### config.mk
export PLATFORM = asap7
export DESIGN_NAME = block_fetch44_flat
export DESIGN_NICKNAME = d
export VERILOG_FILES = /design/src/rtl/block_fetch44_if.sv /design/src/rtl/block_fetch44.sv /design/src/flat_wrapper.sv
export SDC_FILE = /design/constraint.sdc
export NUM_CORES = 1
export LEC_CHECK = 0
export BUFFER_PORTS_ARGS = -buffer_cell BUFx2_ASAP7_75t_R
export CAP_MARGIN = 0
export CORE_MARGIN = 1
export CORE_UTILIZATION = 45
export CORNER = WC
export CTS_BUF_LIST = BUFx4_ASAP7_75t_R
export DETAILED_ROUTE_END_ITERATION = 10
export PLACE_DENSITY = 0.73
export SLEW_MARGIN = 25
export SYNTH_ARGS = -nofsm -noshare
export SYNTH_HDL_FRONTEND = slang
export SYNTH_SLANG_ARGS = --single-unit
### constraint.sdc
# times in ps, capacitances in fF
create_clock -name clk -period 490 [get_ports clk]
set_input_delay 24.5 -clock clk [delete_from_list [all_inputs] [get_ports clk]]
set_output_delay 24.5 -clock clk [all_outputs]
set_load 2 [all_outputs]
### src/rtl/block_fetch44_if.sv
// Bus bundle for block_fetch44: fetch request, frame-memory read port and row-word output.
// master is the fetch block's view; slave is the controller/memory/bank side.
interface block_fetch44_if #(
  parameter int WORD_WIDETH = 8,
  parameter int ADDR_WIDTH  = 12
);
  logic                     start;
  logic [7:0]               blk_x;
  logic [7:0]               blk_y;
  logic                     hold;
  logic                     mem_rd;
  logic [ADDR_WIDTH-1:0]    mem_addr;
  logic [WORD_WIDETH*4-1:0] mem_rdata;
  logic [WORD_WIDETH*4-1:0] out_row;
  logic                     out_en;
  logic                     busy;
  logic                     done;

  modport master (
    input  start, blk_x, blk_y, hold, mem_rdata,
    output mem_rd, mem_addr, out_row, out_en, busy, done
  );

  modport slave (
    output start, blk_x, blk_y, hold, mem_rdata,
    input  mem_rd, mem_addr, out_row, out_en, busy, done
  );
endinterface

### src/rtl/block_fetch44.sv
// Fetches one 4x4 pixel block from frame word memory and streams it out as four row words.
// Reads are issued in row order; data returns one cycle later and is registered onto out_row.
module block_fetch44 #(
  parameter int WORD_WIDETH = 8,
  parameter int ADDR_WIDTH  = 12,
  parameter int LINE_WORDS  = 16
) (
  input  logic            clk,
  input  logic            rst,
  block_fetch44_if.master bus
);

  localparam int ROW_W = WORD_WIDETH * 4;

  localparam logic [1:0] ST_IDLE  = 2'd0;
  localparam logic [1:0] ST_ISSUE = 2'd1;
  localparam logic [1:0] ST_DRAIN = 2'd2;

  logic [1:0]            state;
  logic [7:0]            blk_x_q;
  logic [7:0]            blk_y_q;
  logic [1:0]            row;
  logic                  issue;
  logic [ADDR_WIDTH-1:0] row_addr;
  logic                  rd_d1;
  logic                  last_d1;
  logic [ROW_W-1:0]      out_row_q;
  logic                  out_en_q;
  logic                  done_q;

  // Full-width line arithmetic; the cast truncates, so overflow wraps silently.
  assign row_addr = ADDR_WIDTH'((32'(blk_y_q) * 32'd4 + 32'(row)) * 32'(LINE_WORDS)
                                + 32'(blk_x_q));

  assign issue        = (state == ST_ISSUE) && !bus.hold;
  assign bus.mem_rd   = issue;
  assign bus.mem_addr = issue ? row_addr : '0;
  assign bus.busy     = (state != ST_IDLE);
  assign bus.out_row  = out_row_q;
  assign bus.out_en   = out_en_q;
  assign bus.done     = done_q;

  always_ff @(posedge clk) begin
    if (rst) begin
      state   <= ST_IDLE;
      blk_x_q <= '0;
      blk_y_q <= '0;
      row     <= '0;
    end else begin
      case (state)
        ST_IDLE: begin
          if (bus.start) begin
            state   <= ST_ISSUE;
            blk_x_q <= bus.blk_x;
            blk_y_q <= bus.blk_y;
            row     <= '0;
          end
        end
        ST_ISSUE: begin
          if (!bus.hold) begin
            if (row == 2'd3) begin
              state <= ST_DRAIN;
            end else begin
              row <= row + 2'd1;
            end
          end
        end
        ST_DRAIN: begin
          // done_q marks the cycle row 3 is on out_en; leave on that edge.
          if (done_q) begin
            state <= ST_IDLE;
          end
        end
        default: state <= ST_IDLE;
      endcase
    end
  end

  // Two-stage strobe pipeline follows each read to its output slot; reset drops in-flight reads.
  always_ff @(posedge clk) begin
    if (rst) begin
      rd_d1     <= 1'b0;
      last_d1   <= 1'b0;
      out_en_q  <= 1'b0;
      done_q    <= 1'b0;
      out_row_q <= '0;
    end else begin
      rd_d1    <= issue;
      last_d1  <= issue && (row == 2'd3);
      out_en_q <= rd_d1;
      done_q   <= rd_d1 && last_d1;
      if (rd_d1) begin
        out_row_q <= bus.mem_rdata;
      end
    end
  end

endmodule

### src/flat_wrapper.sv
// flat-port wrapper written by rule: the top's interface ports become plain ports
module block_fetch44_flat 
#(
  parameter int WORD_WIDETH = 8,
  parameter int ADDR_WIDTH  = 12,
  parameter int LINE_WORDS  = 16
)
  (clk, rst, bus_start, bus_blk_x, bus_blk_y, bus_hold, bus_mem_rdata, bus_mem_rd, bus_mem_addr, bus_out_row, bus_out_en, bus_busy, bus_done);
  block_fetch44_if #(.WORD_WIDETH(WORD_WIDETH), .ADDR_WIDTH(ADDR_WIDTH)) bus_i ();
  input  logic clk;
  input  logic rst;
  input wire logic [$bits(bus_i.start)-1:0] bus_start;
  input wire logic [$bits(bus_i.blk_x)-1:0] bus_blk_x;
  input wire logic [$bits(bus_i.blk_y)-1:0] bus_blk_y;
  input wire logic [$bits(bus_i.hold)-1:0] bus_hold;
  input wire logic [$bits(bus_i.mem_rdata)-1:0] bus_mem_rdata;
  output wire logic [$bits(bus_i.mem_rd)-1:0] bus_mem_rd;
  output wire logic [$bits(bus_i.mem_addr)-1:0] bus_mem_addr;
  output wire logic [$bits(bus_i.out_row)-1:0] bus_out_row;
  output wire logic [$bits(bus_i.out_en)-1:0] bus_out_en;
  output wire logic [$bits(bus_i.busy)-1:0] bus_busy;
  output wire logic [$bits(bus_i.done)-1:0] bus_done;
  assign bus_i.start = bus_start;
  assign bus_i.blk_x = bus_blk_x;
  assign bus_i.blk_y = bus_blk_y;
  assign bus_i.hold = bus_hold;
  assign bus_i.mem_rdata = bus_mem_rdata;
  assign bus_mem_rd = bus_i.mem_rd;
  assign bus_mem_addr = bus_i.mem_addr;
  assign bus_out_row = bus_i.out_row;
  assign bus_out_en = bus_i.out_en;
  assign bus_busy = bus_i.busy;
  assign bus_done = bus_i.done;
  block_fetch44 #(.WORD_WIDETH(WORD_WIDETH), .ADDR_WIDTH(ADDR_WIDTH), .LINE_WORDS(LINE_WORDS)) u_core (.clk(clk), .rst(rst), .bus(bus_i));
endmodule
==> impl_metrics.csv <==
group,metric,value,unit
placement,hpwl,491.9,µm
detailed_routing,wl_m2,261,µm
power,powerDensity,4427,nW/µm²
sta,setup_violations,0,
clocking,clk_latency,84,ps
global_route,grt_max_degree,49,
synth,yosys-top-cells-area,"DFFHQNx1 (40%), OA211x2 (15%), BUFx2 (8.6%), OR2x2 (7.4%), INVx1 (5.1%)",
clocking,clockBufferDepth,2,
floorplanning,dieArea,128.4,µm²
sta,fin_worst_skew,5.871,ps
power,p_comb_share,19.0,%
worst_hold_path,whs_endpoint,"u_core.blk_y_q[5]$_SDFFE_PP0P_",
sta,maxSlewViolCount,0,
global_route,grt_pass1_wl,1109,µm
worst_setup_path,path_delay_family,"adder cells",
layout,nets,428,
sta,min_period,489.0,ps
power,power_switching,0.05224,mW
run_status,status,"finished clean",
synth,synth-async-reset-ratio,0,%
sta,post-route-period-util,99.79,%
clocking,clk_pin_slew_worst_paths,44,ps
worst_setup_path,crit_top_cell,"MAJx2",
global_route,grt_pass1_vias,2568,
worst_setup_path,reg2reg_slack,168,ps
worst_hold_path,min_from,"bus_blk_y[5]",
floorplanning,pin_count,100,
worst_hold_path,hold_depth,3,
floorplanning,core,85.26,µm²
sta,rsz0062_at_grt,"yes",
clocking,h-tree-depth,2,
power,pwr-share-seq,56.8,%
synth,syn-cell-area,39.18,µm²
global_route,track_usage,6.678,%
power,p_int,0.1465,mW
synth,yosysMostFrequentCell,"DFFHQNx1",
detailed_routing,wire_per_inst,1.556,µm
clocking,cts_num_sinks,54,
synth,synth_top_area_cell,"DFFHQNx1",
floorplanning,die_h,11.33,µm
power,vdd_drop_max,1658,µV
synth,synth-seq-area-share,40.19,%
layout,drive_above_1_share,61.70,%
worst_setup_path,reg2reg_depth,4,
clocking,cts_inserted_buffers,5,
worst_setup_path,worstSetupPathType,"reg2out",
synth,ys_seq_elements,54,
clocking,cts_root_buf,"BUFx4",
detailed_routing,dr_total_vias,2572,
detailed_routing,drt-initial-drc-count,77,
detailed_routing,dr_wl_m4,77,µm
synth,ys_types,27,
worst_setup_path,cp_max_fo,7,
flow_run,maxCapViolCount,0,
power,clockPowerShare,24.1,%
layout,antenna_cells,0,
clocking,cts_tree,"built",
worst_setup_path,worst_ep_required_time,466,ps
floorplanning,start_util,45.95,%
worst_setup_path,rr_endpoint,"u_core.state[1]$_SDFFE_PP0P_",
power,swShare,26.21,%
floorplanning,die_w,11.33,µm
layout,syn_to_final_growth,14.92,%
detailed_routing,antenna_left,0,
global_route,overflow,0,
worst_setup_path,cpPeakStageDelay,92,ps
floorplanning,rows,34,
sta,tightest_slew,198.8,ps
detailed_routing,drt-total-wl,691,µm
power,leakagePower,605.8,nW
placement,placed_cells,415,
placement,numPortBuffers,97,
detailed_routing,viasPerCell,5.793,
sta,clock.fmax,2045,MHz
worst_setup_path,start_kind,"register",
synth,syn_inst,310,
detailed_routing,drc,0,
worst_hold_path,hold_class,"in2reg",
sta,finalHoldViolCount,0,
sta,slew_headroom,37.88,%
worst_setup_path,endpoint_kind,"output port",
synth,synthTopCellsByCount,"DFFHQNx1 (54), OA211x2 (49), BUFx2 (46), INVx1 (46), OR2x2 (33)",
synth,synth_fp_nets,363,
synth,synth-main-ff-cell,"DFFHQNx1",
worst_setup_path,path_buf_inv,1,
synth,synth_top_cell_area_share,40.19,%
worst_setup_path,r2r-start,"u_core.state[1]$_SDFFE_PP0P_",
worst_setup_path,crit_arrival,464,ps
synth,avgSynthCellArea,0.1264,µm²
detailed_routing,first_pass_iters,4,
synth,ys.warnings.count,1,
worst_setup_path,path_cells,"NOR2x1 -> FAx1 -> MAJx2 -> MAJx2 -> XOR2x2 -> AND2x4 -> BUFx6f",
layout,fin_cells,444,
detailed_routing,route.m3.wl,304,µm
worst_setup_path,slowest_stage,"DFFHQNx1",
placement,place.gp.congestion,0.5148,
sta,holdWs,8.706,ps
layout by cell type, fill, tap and decap left out:
cell type | netlist | routed
NOR2x1 | 11 | 11
MAJx2 | 2 | 2
OA33x2 | 1 | 1
AND2x4 | 0 | 1
AO21x1 | 2 | 2
XOR2x2 | 1 | 1
OR3x1 | 5 | 5
OA211x2 | 49 | 49
DFFHQNx1 | 54 | 54
INVx4 | 0 | 1
XNOR2x2 | 4 | 4
NAND2x1 | 15 | 15
OA22x2 | 1 | 1
AOI211x1 | 2 | 2
BUFx6f | 13 | 3
AND4x1 | 1 | 1
OR2x6 | 1 | 1
NAND2x2 | 1 | 1
OAI21x1 | 3 | 3
OR2x2 | 33 | 33
AND3x1 | 4 | 4
OAI22x1 | 1 | 1
FAx1 | 1 | 1
AND2x2 | 5 | 4
OR4x1 | 1 | 1
BUFx2 | 46 | 120
INVx1 | 46 | 44
BUFx4 | 0 | 5
BUFx3 | 5 | 1
INVx2 | 0 | 4
timing repair:
item	in CTS	in global routing
resized for setup	5	4
pin swaps	1	4
setup buffers	3	0
setup endpoints to repair	4	4
hold buffers	18	0
cloned	0	0
endpoints found under the hold margin	21	0
area by class of cell:
cell class              count  area, µm²
fillers                   471      40.24
flip-flops and latches     54      15.75
multi-input cells         144      15.27
repair buffers            124      9.273
inverters                  46      2.041
well taps                  68      1.983
clock buffers               5     0.5103
clock inverters             3     0.2041
logic make-up after synthesis:
| family | Yosys count | share of synthesized area (%) |
|---|---|---|
| xor gates and xnor gates | 5 | 2.047 |
| DFF | 54 | 40.19 |
| AOI/OAI and AO/OA | 59 | 17.94 |
| and+or+nand+nor | 77 | 17.64 |
| adders and majority gates | 3 | 1.191 |
| buffers and inverters | 112 | 20.99 |
tightest hold or removal path, cell delays in order:
cell	delay, ps
BUFx2	23
BUFx2	26
OA211x2	46
stage by stage:
| stage | power (mW) | worst slack, ps | util [%] | setup TNS, ps | area [µm²] |
|---|---|---|---|---|---|
| 2_1_floorplan | 0.1517 | 75.04 | - | 0 | 39.18 |
| 3_3_place_gp | 0.1527 | 71.56 | 49.81 | 0 | 42.47 |
| 3_5_place_dp | 0.1529 | 68.57 | 49.81 | 0 | 42.47 |
| 4_1_cts | 0.2008 | -4.588 | 52.58 | -4.588 | 44.83 |
| 5_1_grt | 0.2054 | -17.53 | 52.80 | -61.40 | 45.02 |
| 6_report | 0.1993 | 1.046 | 52.80 | 0 | 45.02 |
worst max-delay path by stage:
stage                            endpoint  slack (ps)  cells after the start                      startpoint
after global routing      bus_mem_addr[8]         -18                      7      u_core.row[0]$_SDFFE_PP0P_
after detailed placement  bus_mem_addr[9]          69                      7  u_core.blk_x_q[4]$_SDFFE_PP0P_
final                     bus_mem_addr[8]           1                      7      u_core.row[0]$_SDFFE_PP0P_
after CTS                 bus_mem_addr[8]          -5                      7      u_core.row[0]$_SDFFE_PP0P_
after floorplan           bus_mem_addr[9]          75                      8      u_core.row[0]$_SDFFE_PP0P_
after global placement    bus_mem_addr[9]          72                      7  u_core.blk_x_q[4]$_SDFFE_PP0P_
sequential cells by signal, indices dropped and copies added (netlist names), 2 cells and up:
| register | count |
|---|---|
| u_core.blk_y_q | 6 |
| u_core.blk_x_q | 8 |
| u_core.bus.out_row | 32 |
| u_core.row | 2 |
| u_core.state | 2 |
power groups by stage:
stage | sequential, mW | clock, mW | combinational, mW
2_1_floorplan | 0.117 | 0 | 0.0343
3_3_place_gp | 0.118 | 0 | 0.0348
3_5_place_dp | 0.118 | 0 | 0.0350
4_1_cts | 0.113 | 0.0497 | 0.0378
5_1_grt | 0.114 | 0.0517 | 0.0400
6_report | 0.113 | 0.0481 | 0.0379
routing by layer:
metal  global-route usage [%]  share of wire (%)  vias up
M1                          -                  -     1075
M2                      13.95                 38     1281
M3                      12.87                 44      157
M4                      3.020                 11       59
M5                      2.998                6.9        0
M6                          0                  0        0
M7                          0                  0        -
No activity file was read; power rests on OpenSTA's default activity.
